`src/rtl/trail_compositor.sv`:
```
// -----------------------------------------------------------------------------
// trail_compositor
//
// Per-pixel compositor between the packed trail framebuffer and the palette
// stage. For every visible pixel it fetches the framebuffer word holding that
// pixel, picks out the pixel's PIX_BITS-wide colour, and overlays one sprite
// layer per player. Lower player indices are drawn on top. The block also
// detects when a bike lands on a trail or on another bike. Those hits are
// accumulated per player during the frame and published at every frame_clk
// rising edge.
//
// Pipeline (one pixel per cycle):
//   stage A  : address generation, capture of nibble index / sprites
//   delay    : RAM_LATENCY stages, aligns the captured fields with ram_data
//   select   : nibble extraction from the returned word
//   output   : colour priority mux, collision accumulation
//
// Ports:
//   Clk, Reset     system clock, synchronous active-high reset
//   frame_clk      ~60 Hz frame strobe, asynchronous to Clk
//   pix_valid      DrawX / DrawY / bike_px are valid this cycle
//   DrawX, DrawY   pixel column / row
//   bike_px        player p sprite colour at [p*PIX_BITS +: PIX_BITS]
//   trail_color    player p trail colour, same packing
//   ram_addr       framebuffer read address
//   ram_data       framebuffer read data, RAM_LATENCY cycles after ram_addr
//   color_enum     composited colour, holds while color_valid is low
//   color_valid    color_enum carries a new pixel this cycle
//   collide_live   sticky per-player hits in the current frame
//   collide_frame  per-player hits of the last completed frame
//   frame_done     one-cycle pulse when collide_frame is updated
// -----------------------------------------------------------------------------
module trail_compositor #(
    parameter int NUM_PLAYERS = 2,
    parameter int PIX_BITS    = 4,
    parameter int WORD_BITS   = 16,
    parameter int H_RES       = 640,
    parameter int V_RES       = 480,
    parameter int ADDR_W      = 19,
    parameter int BG_COLOR    = 0,
    parameter int TRANSPARENT = 15,
    parameter int RAM_LATENCY = 1,
    parameter int SELF_HIT    = 0
) (
    input  logic                            Clk,
    input  logic                            Reset,
    input  logic                            frame_clk,
    input  logic                            pix_valid,
    input  logic [9:0]                      DrawX,
    input  logic [9:0]                      DrawY,
    input  logic [NUM_PLAYERS*PIX_BITS-1:0] bike_px,
    input  logic [NUM_PLAYERS*PIX_BITS-1:0] trail_color,
    output logic [ADDR_W-1:0]               ram_addr,
    input  logic [WORD_BITS-1:0]            ram_data,
    output logic [PIX_BITS-1:0]             color_enum,
    output logic                            color_valid,
    output logic [NUM_PLAYERS-1:0]          collide_live,
    output logic [NUM_PLAYERS-1:0]          collide_frame,
    output logic                            frame_done
);

    localparam int PPW       = WORD_BITS / PIX_BITS;
    localparam int PPW_LOG   = $clog2(PPW);
    localparam int K_W       = (PPW > 1) ? PPW_LOG : 1;
    localparam int ROW_WORDS = H_RES / PPW;
    localparam int BIKE_W    = NUM_PLAYERS * PIX_BITS;
    localparam int LAST      = RAM_LATENCY - 1;

    localparam logic [PIX_BITS-1:0] BG    = PIX_BITS'(BG_COLOR);
    localparam logic [PIX_BITS-1:0] CLEAR = PIX_BITS'(TRANSPARENT);

    // Fields that travel alongside the RAM read.
    typedef struct packed {
        logic              oor;   // pixel outside the active area
        logic [K_W-1:0]    k;     // pixel slot inside the framebuffer word
        logic [BIKE_W-1:0] bike;  // sprite colours of all players
    } pix_t;

    // ------------------------------------------------------------------
    // Stage A inputs
    // ------------------------------------------------------------------
    logic [31:0] x32;
    logic [31:0] y32;
    logic        in_range;

    assign x32      = {22'd0, DrawX};
    assign y32      = {22'd0, DrawY};
    assign in_range = (x32 < H_RES) && (y32 < V_RES);

    // ------------------------------------------------------------------
    // Pipeline registers
    // ------------------------------------------------------------------
    logic                   a_valid;
    logic [LAST:0]          d_valid;
    logic                   s_valid;
    pix_t                   a_pix;
    pix_t                   d_pix [RAM_LATENCY];
    logic                   s_oor;
    logic [PIX_BITS-1:0]    s_trail;
    logic [BIKE_W-1:0]      s_bike;

    // Valids and the address are control state and must reset cleanly.
    // NOTE: sequential state is assigned with <= so every flop samples the
    // pre-edge values of its neighbours, independent of statement order.
    always_ff @(posedge Clk) begin
        if (Reset) begin
            a_valid  <= 1'b0;
            d_valid  <= '0;
            s_valid  <= 1'b0;
            ram_addr <= '0;
        end else begin
            a_valid    <= pix_valid;
            d_valid[0] <= a_valid;
            for (int i = 1; i < RAM_LATENCY; i++) begin
                d_valid[i] <= d_valid[i-1];
            end
            s_valid <= d_valid[LAST];
            // Out-of-range pixels leave the address alone.
            if (pix_valid && in_range) begin
                ram_addr <= ADDR_W'(y32 * ROW_WORDS + (x32 >> PPW_LOG));
            end
        end
    end

    // NOTE: the datapath fields have no reset; the valid bits above already
    // mark them meaningless, so a reset here would only add fan-out.
    always_ff @(posedge Clk) begin
        if (pix_valid) begin
            a_pix.oor  <= !in_range;
            a_pix.k    <= K_W'(x32 & 32'(PPW - 1));
            a_pix.bike <= bike_px;
        end
        d_pix[0] <= a_pix;
        for (int i = 1; i < RAM_LATENCY; i++) begin
            d_pix[i] <= d_pix[i-1];
        end
        s_oor   <= d_pix[LAST].oor;
        s_trail <= PIX_BITS'(ram_data >> (d_pix[LAST].k * PIX_BITS));
        s_bike  <= d_pix[LAST].bike;
    end

    // ------------------------------------------------------------------
    // Colour priority and collision detection
    // ------------------------------------------------------------------
    logic [NUM_PLAYERS-1:0] bike_on;
    logic [NUM_PLAYERS-1:0] trail_hit;
    logic [NUM_PLAYERS-1:0] bike_hit;
    logic [NUM_PLAYERS-1:0] hit;
    logic [PIX_BITS-1:0]    next_color;

    // NOTE: every variable gets a default before the loops, so no path
    // through this block can leave a value held and infer a latch.
    always_comb begin
        bike_on    = '0;
        trail_hit  = '0;
        bike_hit   = '0;
        hit        = '0;
        next_color = s_trail;

        for (int p = 0; p < NUM_PLAYERS; p++) begin
            bike_on[p] = (s_bike[p*PIX_BITS +: PIX_BITS] != CLEAR);
        end

        for (int p = 0; p < NUM_PLAYERS; p++) begin
            // A player's own trail is harmless unless SELF_HIT is set.
            // Trail hits are not evaluated outside the active area.
            trail_hit[p] = !s_oor && (s_trail != BG) &&
                           ((SELF_HIT != 0) ||
                            (s_trail != trail_color[p*PIX_BITS +: PIX_BITS]));
            bike_hit[p]  = |(bike_on & ~(NUM_PLAYERS'(1) << p));
            hit[p]       = s_valid && bike_on[p] && (trail_hit[p] || bike_hit[p]);
        end

        // Walk downwards so the lowest-index visible sprite wins.
        for (int p = NUM_PLAYERS - 1; p >= 0; p--) begin
            if (bike_on[p]) begin
                next_color = s_bike[p*PIX_BITS +: PIX_BITS];
            end
        end
        if (s_oor) begin
            next_color = BG;
        end
    end

    // ------------------------------------------------------------------
    // frame_clk synchroniser and edge detect
    // ------------------------------------------------------------------
    logic       sync_1;
    logic       sync_2;
    logic       sync_hist;
    logic [1:0] sync_fill;
    logic       tick;

    // The history flop stays at its reset value of 1 until the synchroniser
    // has been refilled from frame_clk. A level that is already high when
    // reset is released is therefore not taken as an edge.
    always_ff @(posedge Clk) begin
        if (Reset) begin
            sync_1    <= 1'b0;
            sync_2    <= 1'b0;
            sync_hist <= 1'b1;
            sync_fill <= 2'b00;
        end else begin
            sync_1    <= frame_clk;
            sync_2    <= sync_1;
            sync_fill <= {sync_fill[0], 1'b1};
            if (sync_fill[1]) begin
                sync_hist <= sync_2;
            end
        end
    end

    assign tick = sync_2 && !sync_hist;

    // ------------------------------------------------------------------
    // Output registers
    // ------------------------------------------------------------------
    always_ff @(posedge Clk) begin
        if (Reset) begin
            color_enum    <= '0;
            color_valid   <= 1'b0;
            collide_live  <= '0;
            collide_frame <= '0;
            frame_done    <= 1'b0;
        end else begin
            color_valid <= s_valid;
            if (s_valid) begin
                color_enum <= next_color;
            end
            frame_done <= tick;
            // A hit on the tick cycle still belongs to the closing frame.
            if (tick) begin
                collide_frame <= collide_live | hit;
                collide_live  <= '0;
            end else begin
                collide_live <= collide_live | hit;
            end
        end
    end

endmodule

```
`config.mk`:
```
export PLATFORM = asap7
export DESIGN_NAME = trail_compositor
export DESIGN_NICKNAME = d
export VERILOG_FILES = /design/src/rtl/trail_compositor.sv
export SDC_FILE = /design/constraint.sdc
export NUM_CORES = 1
export LEC_CHECK = 0
export BUFFER_PORTS_ARGS = -buffer_cell BUFx2_ASAP7_75t_R
export CELL_PAD_IN_SITES_DETAIL_PLACEMENT = 0
export CELL_PAD_IN_SITES_GLOBAL_PLACEMENT = 1
export CORE_ASPECT_RATIO = 0.8
export CORE_MARGIN = 1.2
export CORE_UTILIZATION = 43
export CORNER = WC
export CTS_CLUSTER_SIZE = 40
export DETAILED_ROUTE_END_ITERATION = 8
export HOLD_SLACK_MARGIN = 15.0
export PLACE_DENSITY_LB_ADDON = 0.25
export SETUP_SLACK_MARGIN = 5.0
export SLEW_MARGIN = 5
export SYNTH_ARGS = -nofsm -noshare
export SYNTH_HDL_FRONTEND = slang
export SYNTH_SLANG_ARGS = --single-unit
export TNS_END_PERCENT = 1
```
`constraint.sdc`:
```
# times in ps, capacitances in fF
create_clock -name Clk -period 865 [get_ports Clk]
set_clock_uncertainty 10 [all_clocks]
set_input_delay 43.25 -clock Clk [delete_from_list [all_inputs] [get_ports Clk]]
set_output_delay 43.25 -clock Clk [all_outputs]
set_load 2 [all_outputs]
```
---- Word level (Yosys, flattened, before mapping) ----
Memory sizes are Yosys's and may differ from the RTL's.
Cells that the tools add are included.
operators by class
  add/subtract/negate cells ............... 1
  $mul .................................... 1
  divide/modulo/power cells ............... 0
  magnitude comparators ................... 2
  eq/ne operators ......................... 4
  shifts and indexed selects .............. 1
  mux-type cells .......................... 4
  bitwise operators ....................... 1
  reductions and logical operators ........ 17
operators with widths
  kind                                                  count
  adder 18 x 8 -> 19 bit                                1
  right shift 16 x 4 -> 4 bit                           1
  multiplier 10 x 3 -> 13 bit (second input constant)   1
  two-way mux 4 bit                                     3
  logical AND 1 bit                                     10
  < comparator 10 bit (second input constant)           1
  < comparator 10 x 9 -> 1 bit (second input constant)  1
  inequality test 4 bit                                 2
  inequality test 4 bit (second input constant)         2
  nonzero test 4 bit                                    1
  zero test 1 bit                                       3
  logical OR 1 bit                                      2
  bitwise OR 2 bit                                      1
  OR reduction 2 bit                                    1
  two-way mux 1 bit                                     1
storage, ports and cells
  register bits ........................... 61
  bits in latches ......................... 0
  bits in writable memories ............... 11
  memory bits (read-only) ................. 0
  bits of input ports ..................... 56
  output and inout port bits .............. 29
  logic and storage cells ................. 52
  memories kept ........................... 1
memories
  name   depth  width  read ports  clocked after Yosys merged registers in  wr ports  line  RTL
  d_pix  1      11     1           0                                        1         97    pix_t d_pix [RAM_LATENCY];

---- Longest topological paths before layout ----
Gate-level depths: netlist of run 1.
  depth in word-level cells ............... 6
  depth in mapped cells ................... 15
  depth with buffers taken out ............ 13

---- Worst setup path before layout of run 1 ----
No wires, ideal clock.
  path type ............................... input -> register
  start point ............................. in DrawY[2]
  end point ............................... reg ram_addr[15]
  setup time .............................. 27.3 ps
  data arrival time ....................... 662.6 ps
  required time ........................... 827.7 ps
  setup slack ............................. 165.1 ps
  stages on the path ...................... 15
  buffers on the path ..................... 2
  path through ............................ BUFx6f AND2x2 FAx1 INVx1 NAND2x1 FAx1 XNOR2x2 XNOR2x2 XNOR2x2 AND5x1 AND3x2 AND4x1 OR2x2 AO32x1 BUFx3
on the way
  word-level cells in the longest chain between the ends .. 3
  elaborated cells on any way between the ends .. 5
ends and longest elaborated chain
  what                                                            line  RTL
  from (decl)                                                     50    input logic [9:0] DrawY,
  branches (longest 3 deep; another with adder 18 x 8 -> 19 bit)  n/a
  to (signal assigned)                                            120   ram_addr <= ADDR_W'(y32 * ROW_WORDS + (x32 >> PPW_LOG));
  to (decl)                                                       53    output logic [ADDR_W-1:0] ram_addr,
Several ways; the timed one is not identified.
A chain may end at the register's enable or synchronous reset.

---- Final worst setup path of run 1 ----
  start point ............................. in DrawY[2]
  end point ............................... reg ram_addr[16]
Same word-level chain as after synthesis.

==> results.yml, run 1 <==
synthesis:
  yosysTopAreaCellShare_pct: 38.7
  synthFlopType: "DFFHQNx1"
  ys_warn_count: 1
  syn_area_per_cell_um2: 0.124
  synth_area_leaders: "DFFHQNx1, INVx1, NAND2x1, AND2x2, OA211x2"
  yosysTopAreaCell: "DFFHQNx1"
  synth_cell_types: 40
  ys_async_sr_fraction_pct: 0
  netlist_area_um2: 53.6
  synth_nets: 491
  synth-seq-cells: 71
  yosysSeqAreaShare_pct: 38.7
  synth_cells: 431
critical_path:
  worstPathRequired_ps: 923
  cp_slowest_cell: "AND5x1"
  crit_path_end_kind: "flip-flop"
  crit_end: "ram_addr[16]$_SDFFE_PP0P_"
  r2r_slack_ps: 479
  path_cells: "BUFx2, AND2x2, FAx1, INVx1, NAND2x1, FAx1, XNOR2x2, XNOR2x2, XNOR2x2, AND5x1, AND3x2, AND4x1, AND4x2, AO221x2"
  cp_max_fo: 9
  crit_family: "simple AND/OR/NAND/NOR gates"
  reg2regPathDepth: 7
  r2r-end: "collide_frame[0]$_SDFFE_PP0P_"
  r2r-start: "s_trail[1]$_DFF_P_"
  cp_num_cells: 14
  startpoint: "DrawY[2]"
  crit_path_frequent_cell: "XNOR2x2"
  start_kind: "primary input"
  cp.arrival_ps: 707
  critPathKind: "primary input to flip-flop"
  critical_path_buf_inv_count: 2
  max_stage_delay_ps: 74
clock_network:
  cts_resized: 0
  cts_hold_buf: 28
  clk_pin_slew_ps: 34
  cts_setup_buffers: 0
  h-tree-depth: 3
  cts_made_buffers: 9
  root_buffer: "BUFx4"
  clock_path_buffers: 2
  clk-insertion-delay-late_ps: 91
  clkSinkCount: 71
  cts_tree: "built"
detailed_routing:
  drcViolationCount: 0
  drt_iter0_drc: 78
  ant_nets: 0
  drt-m2-wl_um: 416
  wl_m4_um: 56
  routedWlPerCell_um: 1.49
  dr_wl_m3_um: 366
  via_per_inst: 5.82
  drt-total-wl_um: 896
  vias: 3511
  first_pass_iters: 4
sta:
  min_period_over_period_pct: 75.1
  slew_headroom_pct: 37.1
  tightest_slew_ps: 201
  finalSetupTns_ps: 0
  final.min_clock_period_ps: 649
  finalSetupViolations: 0
  rsz0062_at_grt: "no"
  timing_hold_violations_final: 0
  drv_slew: 0
  clock.fmax_ghz: 1.54
power:
  swShare_pct: 27.7
  peakVddDrop_mv: 0.822
  p_seq_share_pct: 48.9
  p_leak_nw: 734
  clkPwrFrac_pct: 27.8
  total_power_w: 0.000177
  combPwrFrac_pct: 23.3
  internal_power_w: 0.000127
  p_sw_w: 0.0000490
  powerDensity_nw_per_um2: 2810
floorplanning:
  initial_core_util_pct: 44.4
  core_um2: 121
  dieArea_um2: 184
  ios: 85
  die_width_um: 14.9
  row_count: 36
  die_y_um: 12.4
cells_and_area:
  final_nets: 586
  syn_to_final_growth_pct: 17.4
  drive_gt1_share_pct: 45.8
  diodes: 0
  fillerInstances: 669
min_path:
  min_path_cells: 5
  holdCritPathClass: "primary input to flip-flop"
place:
  routabilityCongestion: 0.542
  io_buffer_count: 83
  dpl.hpwl_um: 696
grt:
  grt_pass1_vias: 3390
  gr-total-overflow: 0
  grt_pass1_wl_mm: 1.46
  track_usage_pct: 5.99
  grt_max_degree: 33
job:
  maxCapViolCount: 0
status:
  status: "finished clean"
cell families (layout without fill, tap and decap cells):
| group | Yosys count | after routing | synth area share (%) |
|---|---|---|---|
| XOR/XNOR | 28 | 28 | 8.44 |
| flip-flops | 71 | 71 | 38.7 |
| AND/OR/NAND/NOR | 134 | 134 | 23.2 |
| buffers and inverters | 116 | 216 | 12.4 |
| adder cells (fa/ha/maj) | 7 | 7 | 2.26 |
| AO/OA/AOI/OAI | 74 | 74 | 14.9 |
| other | 1 | 1 | 0.0817 |
cell type report:
cell class	instances	area [um2]	area share, %
clock buffer	10	1.12	1.79
clock inverter	6	0.525	0.835
inverter	81	3.54	5.64
multi-input combinational	243	26.2	41.6
sequential	71	20.7	32.9
tap	72	2.10	3.34
tie	1	0.0437	0.0696
timing repair buffer	119	8.68	13.8
state kept, by name, summed over array words and instances (netlist names):
signal and count:
a_pix 11, a_valid 1, collide_frame 2, collide_live 2
color_enum 4, color_valid 1, d_pix 11, d_valid 1
frame_done 1, ram_addr 18, s_bike 8, s_oor 1
s_trail 4, s_valid 1, sync_1 1, sync_2 1
sync_fill 2, sync_hist 1
metal layers:
layer	share of wire (%)	vias up	track usage, %
M1	-	1536	-
M2	46	1780	14.4
M3	41	137	10.2
M4	6.3	58	2.14
M5	6.3	0	2.83
M6	0	0	0
M7	0	-	0
tightest hold or removal path, cell delays in order:
cell     delay, ps
BUFx2           23
INVx1           10
OA211x2         35
INVx1           10
OA21x2          23
worst min-delay path by stage:
stage / from / endpoint / slack (ps)
after detailed placement: d_pix[0][0]$_DFF_P_ / s_bike[0]$_DFF_P_ / 53
final: ram_data[10] / s_trail[2]$_DFF_P_ / 20
after CTS: DrawX[0] / a_pix[8]$_DFFE_PP_ / 17
after global placement: d_pix[0][5]$_DFF_P_ / s_bike[5]$_DFF_P_ / 53
after global routing: frame_clk / sync_1$_SDFF_PP0_ / 15
after floorplan: frame_clk / sync_1$_SDFF_PP0_ / 43
layout by cell type, fill, tap and decap left out, types with 3 or more instances in the layout:
cell	n
BUFx2	119
INVx1	81
DFFHQNx1	71
NAND2x1	31
AND2x2	28
AO21x1	21
OA211x2	21
NOR2x1	20
OA21x2	18
AND3x1	15
XNOR2x2	14
OR3x1	14
XOR2x2	12
BUFx4	9
AND4x1	7
OAI21x1	4
OR2x2	4
FAx1	4
MAJx2	3
AND4x2	3
INVx3	3
INVx5	3
power by group through the flow:
stage / registers, W / logic (W) / clock network, W
floorplan: 0.0000885 / 0.0000341 / 0
global placement: 0.0000892 / 0.0000390 / 0
detailed placement: 0.0000893 / 0.0000393 / 0
CTS: 0.0000864 / 0.0000410 / 0.0000499
global route: 0.0000867 / 0.0000435 / 0.0000527
finish: 0.0000864 / 0.0000412 / 0.0000491
metrics by stage:
stage / std cells / setup WS, ps / area (um2) / util (%) / hold slack, ps
after detailed placement: 552 / 119 / 58.7 / 48.6 / 53.0
after CTS: 596 / 219 / 62.4 / 51.7 / 17.1
after floorplan: 431 / 165 / 53.6 / - / 42.9
after global placement: 552 / 130 / 58.7 / 48.6 / 52.9
after global routing: 603 / 199 / 62.9 / 52.1 / 15.1
final: 603 / 216 / 62.9 / 52.1 / 20.2
synth_stat cells (2+ instances only):
cell / count
AND4x2: 3
AND3x1: 15
NOR3x1: 2
BUFx4f: 3
OAI21x1: 4
DFFHQNx1: 71
FAx1: 4
BUFx6f: 4
OAI22x1: 2
AO21x1: 21
BUFx3: 3
OA211x2: 21
BUFx5: 2
MAJx2: 3
OR2x2: 4
OR4x1: 2
AND2x2: 28
AND4x1: 7
NAND3x1: 2
NAND2x1: 31
OA21x2: 18
XNOR2x2: 14
AO32x1: 2
AO22x1: 2
NOR2x1: 20
XOR2x2: 12
INVx1: 81
BUFx2: 23
AND5x1: 2
XNOR2x1: 2
OR3x1: 14
No activity file was read; power rests on OpenSTA's default activity.
==> run 2: changes to the inputs <==
--- a/config.mk
+++ b/config.mk
@@ -10,7 +10,7 @@
 export CELL_PAD_IN_SITES_GLOBAL_PLACEMENT = 1
 export CORE_ASPECT_RATIO = 0.8
 export CORE_MARGIN = 1.2
-export CORE_UTILIZATION = 43
+export CORE_UTILIZATION = 39
 export CORNER = WC
 export CTS_CLUSTER_SIZE = 40
 export DETAILED_ROUTE_END_ITERATION = 8
==> constraint.sdc (replaced) <==
# times in ps, capacitances in fF
create_clock -name Clk -period 550 [get_ports Clk]
set_clock_uncertainty 10 [all_clocks]
set_input_delay 27.5 -clock Clk [delete_from_list [all_inputs] [get_ports Clk]]
set_output_delay 27.5 -clock Clk [all_outputs]
set_load 2 [all_outputs]
==> results.yml, run 2 (synthesized netlist as in run 1, its figures left out) <==
status:
  status: "finished clean"
power:
  powerDensity_nw_per_um2: 4610
  p_leak_nw: 822
  peakVddDrop_mv: 1.31
place:
  dpl_worst_slack_ps: -92.4
  routabilityCongestion: 0.527
  dpl.hpwl_um: 737
  placed_area_um2: 60.9
  io_buffer_count: 83
floorplanning:
  core_um2: 134
  die_y_um: 12.9
  initial_core_util_pct: 40.1
  ios: 85
  row_count: 38
  die_width_um: 15.5
  dieArea_um2: 200
detailed_routing:
  routedWlPerCell_um: 1.43
  drcViolationCount: 0
  via_per_inst: 5.65
  drt-m2-wl_um: 425
  drt-total-wl_um: 949
  drt_iter0_drc: 52
  first_pass_iters: 2
  dr_wl_m3_um: 412
  vias: 3737
  wl_m4_um: 61
  ant_nets: 0
sta:
  clock.fmax_ghz: 1.89
  finalSetupViolations: 0
  timing_hold_violations_final: 0
  holdWs_ps: 25.4
  final.min_clock_period_ps: 529
  tightest_slew_ps: 170
  drv_slew: 0
  setup_ws_ps: 21.3
  rsz0062_at_grt: "no"
  min_period_over_period_pct: 96.1
  slew_headroom_pct: 46.9
clock_network:
  h-tree-depth: 3
  cts_tree: "built"
  clock_path_buffers: 2
  cts_made_buffers: 9
  root_buffer: "BUFx4"
  clk_pin_slew_ps: 35
  clkSinkCount: 71
  clk-insertion-delay-late_ps: 91
cells_and_area:
  syn_to_final_growth_pct: 27.3
  final_nets: 641
  layout_common_cells: "BUFx2, INVx1, DFFHQNx1"
  reg.largest.list: "ram_addr: 18 flops, a_pix: 11 flops, d_pix: 11 flops"
  finish.instance_area_um2: 68.2
  drive_gt1_share_pct: 51.0
  final_common_cell: "BUFx2"
  diodes: 0
  regMostFlops: "ram_addr"
  largest_reg_flops: 18
critical_path:
  max_stage_delay_ps: 54
  cp_max_fo: 3
  crit_path_frequent_cell: "XNOR2x2"
  r2r_slack_ps: 163
  start_kind: "primary input"
  worstPathRequired_ps: 608
  reg2regPathDepth: 7
  r2r-end: "collide_frame[0]$_SDFFE_PP0P_"
  path_cells: "BUFx2, AND2x4, FAx1, INVx1, NAND2x1, FAx1, XNOR2x2, XNOR2x2, XNOR2x2, AND5x2, AND3x4, AND4x1, AND4x2, AO221x2"
  cp.arrival_ps: 587
  r2r-start: "s_trail[1]$_DFF_P_"
  crit_path_end_kind: "flip-flop"
  critPathKind: "primary input to flip-flop"
  crit_family: "simple AND/OR/NAND/NOR gates"
  cp_slowest_cell: "AND4x2"
  critical_path_buf_inv_count: 2
min_path:
  min_path_cells: 4
  hold_path_end: "ram_addr[4]$_SDFFE_PP0P_"
  hp-start: "DrawX[6]"
  holdCritPathClass: "primary input to flip-flop"
grt:
  gr-total-overflow: 0
  grt_pass1_vias: 3788
  grt_max_degree: 34
  track_usage_pct: 5.95
  grt_pass1_wl_mm: 1.57
job:
  maxCapViolCount: 0
run 2: changes by cell type in the layout (fill, tap and decap cells not counted), sizes merged:
cell  previous run  this run
INV             87        83
BUF            129       188
run 2: worst max path at each step:
stage | end | slack (ps) | start | depth (start not counted)
final | ram_addr[16]$_SDFFE_PP0P_ | 21 | DrawY[2] | 14
after detailed placement | ram_addr[16]$_SDFFE_PP0P_ | -92 | DrawY[2] | 14
after floorplan | ram_addr[15]$_SDFFE_PP0P_ | -110 | DrawY[2] | 15
after global placement | ram_addr[16]$_SDFFE_PP0P_ | -87 | DrawY[2] | 14
after global routing | ram_addr[16]$_SDFFE_PP0P_ | 5 | DrawY[2] | 14
after CTS | ram_addr[16]$_SDFFE_PP0P_ | 8 | DrawY[2] | 14
run 2: what timing repair did:
item | in CTS | in global routing
setup endpoints to repair | 0 | 2
hold buffers | 65 | 0
endpoints found under the hold margin | 34 | 0
gates resized for setup | 0 | 0
setup buffers | 0 | 2
run 2: power breakdown:
| part | total (W) | internal, W | switching [W] |
|---|---|---|---|
| logic | 0.0000730 | 0.0000425 | 0.0000299 |
| registers | 0.000136 | 0.000130 | 0.00000585 |
| clock network | 0.000106 | 0.0000637 | 0.0000420 |
| total | 0.000315 | 0.000236 | 0.0000777 |
run 2: layout make-up:
cell class / count / area (um2)
Tap cell: 76 / 2.22
Multi-Input combinational cell: 243 / 26.5
Clock buffer: 14 / 2.23
Fill cell: 770 / 65.3
Inverter: 81 / 3.54
Timing Repair Buffer: 174 / 12.8
Clock inverter: 2 / 0.146
Sequential cell: 71 / 20.7
Tie cell: 1 / 0.0437
run 2: tightest hold or removal path, stage by stage:
cell and delay (ps):
BUFx2 23, BUFx2 26, BUFx2 26, OA211x2 46
run 2: routing by layer:
metal	GRT usage (%)	vias to the layer above	share of wire, %
M7	0	-	0
M5	2.48	0	5.3
M2	13.7	1881	45
M1	-	1646	-
M3	10.8	150	43
M6	0	0	0
M4	2.10	60	6.4
run 2: per-stage QoR:
| step | util (%) | setup TNS, ps | cells | power [W] |
|---|---|---|---|---|
| floorplan | - | -382 | 431 | 0.000193 |
| global placement | 45.6 | -325 | 579 | 0.000205 |
| detailed placement | 45.6 | -363 | 579 | 0.000206 |
| CTS | 51.0 | 0 | 660 | 0.000316 |
| global route | 51.1 | 0 | 662 | 0.000324 |
| finish | 51.1 | 0 | 662 | 0.000315 |
==> run 3: changes to the inputs <==
==> constraint.sdc (replaced) <==
# times in ps, capacitances in fF
create_clock -name Clk -period 460 [get_ports Clk]
set_clock_uncertainty 10 [all_clocks]
set_input_delay 23 -clock Clk [delete_from_list [all_inputs] [get_ports Clk]]
set_output_delay 23 -clock Clk [all_outputs]
set_load 2 [all_outputs]
==> results.yml, run 3 (synthesized netlist as in run 1, its figures left out) <==
cells_and_area:
  fillerInstances: 736
  finish.instance_area_um2: 70.2
  reg.largest.list: "ram_addr: 18 flops, a_pix: 11 flops, d_pix: 11 flops"
  final_common_cell: "BUFx2"
  syn_to_final_growth_pct: 31.1
  layout_common_cells: "BUFx2, INVx1, DFFHQNx1"
  diodes: 0
  largest_reg_flops: 18
  final_nets: 661
  regMostFlops: "ram_addr"
  drive_gt1_share_pct: 52.8
critical_path:
  path_cells: "BUFx12f, AND2x4, FAx1, INVx1, NAND2x1, FAx1, XNOR2x2, XNOR2x2, XNOR2x2, AND5x2, AND3x4, AND4x1, AND4x2, AO221x2"
  r2r-end: "collide_frame[0]$_SDFFE_PP0P_"
  critPathKind: "primary input to flip-flop"
  cp.arrival_ps: 569
  reg2regPathDepth: 7
  r2r-start: "s_trail[1]$_DFF_P_"
  crit_path_end_kind: "flip-flop"
  cp_slowest_cell: "AND4x2"
  r2r_slack_ps: 72
  max_stage_delay_ps: 54
  worstPathRequired_ps: 518
  cp_max_fo: 3
  start_kind: "primary input"
  crit_path_frequent_cell: "XNOR2x2"
floorplanning:
  die_width_um: 15.5
  initial_core_util_pct: 40.1
  die_y_um: 12.9
  dieArea_um2: 200
  ios: 85
  row_count: 38
  core_um2: 134
clock_network:
  clk-insertion-delay-late_ps: 90
  root_buffer: "BUFx4"
  h-tree-depth: 3
  cts_tree: "built"
  clkSinkCount: 71
  cts_made_buffers: 9
  clock_path_buffers: 2
  clk_pin_slew_ps: 34
power:
  powerDensity_nw_per_um2: 5410
  p_sw_w: 0.0000931
  swShare_pct: 24.5
  p_leak_nw: 857
  p_seq_share_pct: 42.8
  combPwrFrac_pct: 24.1
  clkPwrFrac_pct: 33.1
  total_power_w: 0.000380
  internal_power_w: 0.000286
  peakVddDrop_mv: 1.87
sta:
  min_period_over_period_pct: 111
  holdWs_ps: 21.3
  tightest_slew_ps: 166
  slew_headroom_pct: 48.0
  clock.fmax_ghz: 1.95
  final.min_clock_period_ps: 512
  timing_hold_violations_final: 0
  drv_slew: 0
  finalSetupViolations: 4
  setup_ws_ps: -51.8
  rsz0062_at_grt: "yes"
place:
  placed_area_um2: 62.7
  dpl_worst_slack_ps: -179
  routabilityCongestion: 0.530
  io_buffer_count: 83
  dpl.hpwl_um: 743
detailed_routing:
  drcViolationCount: 0
  via_per_inst: 5.61
  drt_iter0_drc: 29
  ant_nets: 0
  routedWlPerCell_um: 1.39
  vias: 3829
  drt-total-wl_um: 947
  first_pass_iters: 3
min_path:
  min_path_cells: 4
  hp-start: "DrawX[6]"
  holdCritPathClass: "primary input to flip-flop"
  hold_path_end: "ram_addr[4]$_SDFFE_PP0P_"
grt:
  gr-total-overflow: 0
  track_usage_pct: 5.89
  grt_max_degree: 31
  grt_pass1_wl_mm: 1.56
  grt_pass1_vias: 3775
status:
  status: "finished with violations"
  violations: "setup timing"
job:
  maxCapViolCount: 0
==> run 3: changes by cell type in the layout (fill, tap and decap cells not counted) <==
cell,before,now
BUFx6f,1,3
AO32x1,2,1
BUFx2,169,184
BUFx3,4,5
BUFx12f,0,2
AO32x2,0,1
==> run 3: routing by layer <==
layer / vias to the layer above / GRT usage, % / routed length [um]
M7: - / 0 / 0
M6: 0 / 0 / 0
M5: 0 / 2.44 / 53
M4: 56 / 2.20 / 61
M3: 163 / 10.6 / 401
M2: 1924 / 13.7 / 431
M1: 1686 / - / -
==> run 3: timing repair <==
item / 4_1_cts / 5_1_grt
hold buffers: 64 / 0
endpoints found under the hold margin: 33 / 0
endpoints found under the setup margin: 6 / 5
pin swaps: 9 / 0
setup buffers: 1 / 0
gates resized for setup: 8 / 1
==> run 3: through the flow <==
stage	TNS (ps)	cells	utilization (%)
3_5_place_dp	-987	601	47.0
6_report	-153	682	52.6
4_1_cts	-159	682	52.6
2_1_floorplan	-882	431	-
3_3_place_gp	-966	601	47.0
5_1_grt	-204	682	52.6
==> run 3: power groups by stage <==
stage | registers (W) | logic (W) | clock network, W
floorplan | 0.000166 | 0.0000647 | 0
global placement | 0.000168 | 0.0000818 | 0
detailed placement | 0.000168 | 0.0000826 | 0
CTS | 0.000162 | 0.0000919 | 0.000128
global route | 0.000163 | 0.0000964 | 0.000132
finish | 0.000162 | 0.0000915 | 0.000126
==> run 3: cell type report <==
| type | count | area (um2) | area share (%) |
|---|---|---|---|
| multi-input cells | 243 | 26.5 | 37.8 |
| flip-flops and latches | 71 | 20.7 | 29.5 |
| repair buffers | 194 | 14.8 | 21.1 |
| inverters | 81 | 3.54 | 5.05 |
| clock buffers | 14 | 2.23 | 3.18 |
| well taps | 76 | 2.22 | 3.16 |
| clock inverters | 2 | 0.146 | 0.208 |
| tie cells | 1 | 0.0437 | 0.0623 |
==> run 3: critical path, delay by kind of cell <==
kind	cells	cell delay, ps
buffers and inverters	2	46
XOR/XNOR	3	151
AO/OA/AOI/OAI	1	31
adder cells (fa/ha/maj)	2	67
AND/OR/NAND/NOR	6	249
==> run 3: worst max path at each step <==
stage,from,end,slack [ps],cells past startpoint
CTS,DrawY[0],ram_addr[16]$_SDFFE_PP0P_,-53,14
global route,DrawY[0],ram_addr[16]$_SDFFE_PP0P_,-63,14
finish,DrawY[0],ram_addr[16]$_SDFFE_PP0P_,-52,14
detailed placement,DrawY[2],ram_addr[16]$_SDFFE_PP0P_,-179,14
floorplan,DrawY[2],ram_addr[15]$_SDFFE_PP0P_,-196,15
global placement,DrawY[2],ram_addr[16]$_SDFFE_PP0P_,-171,14
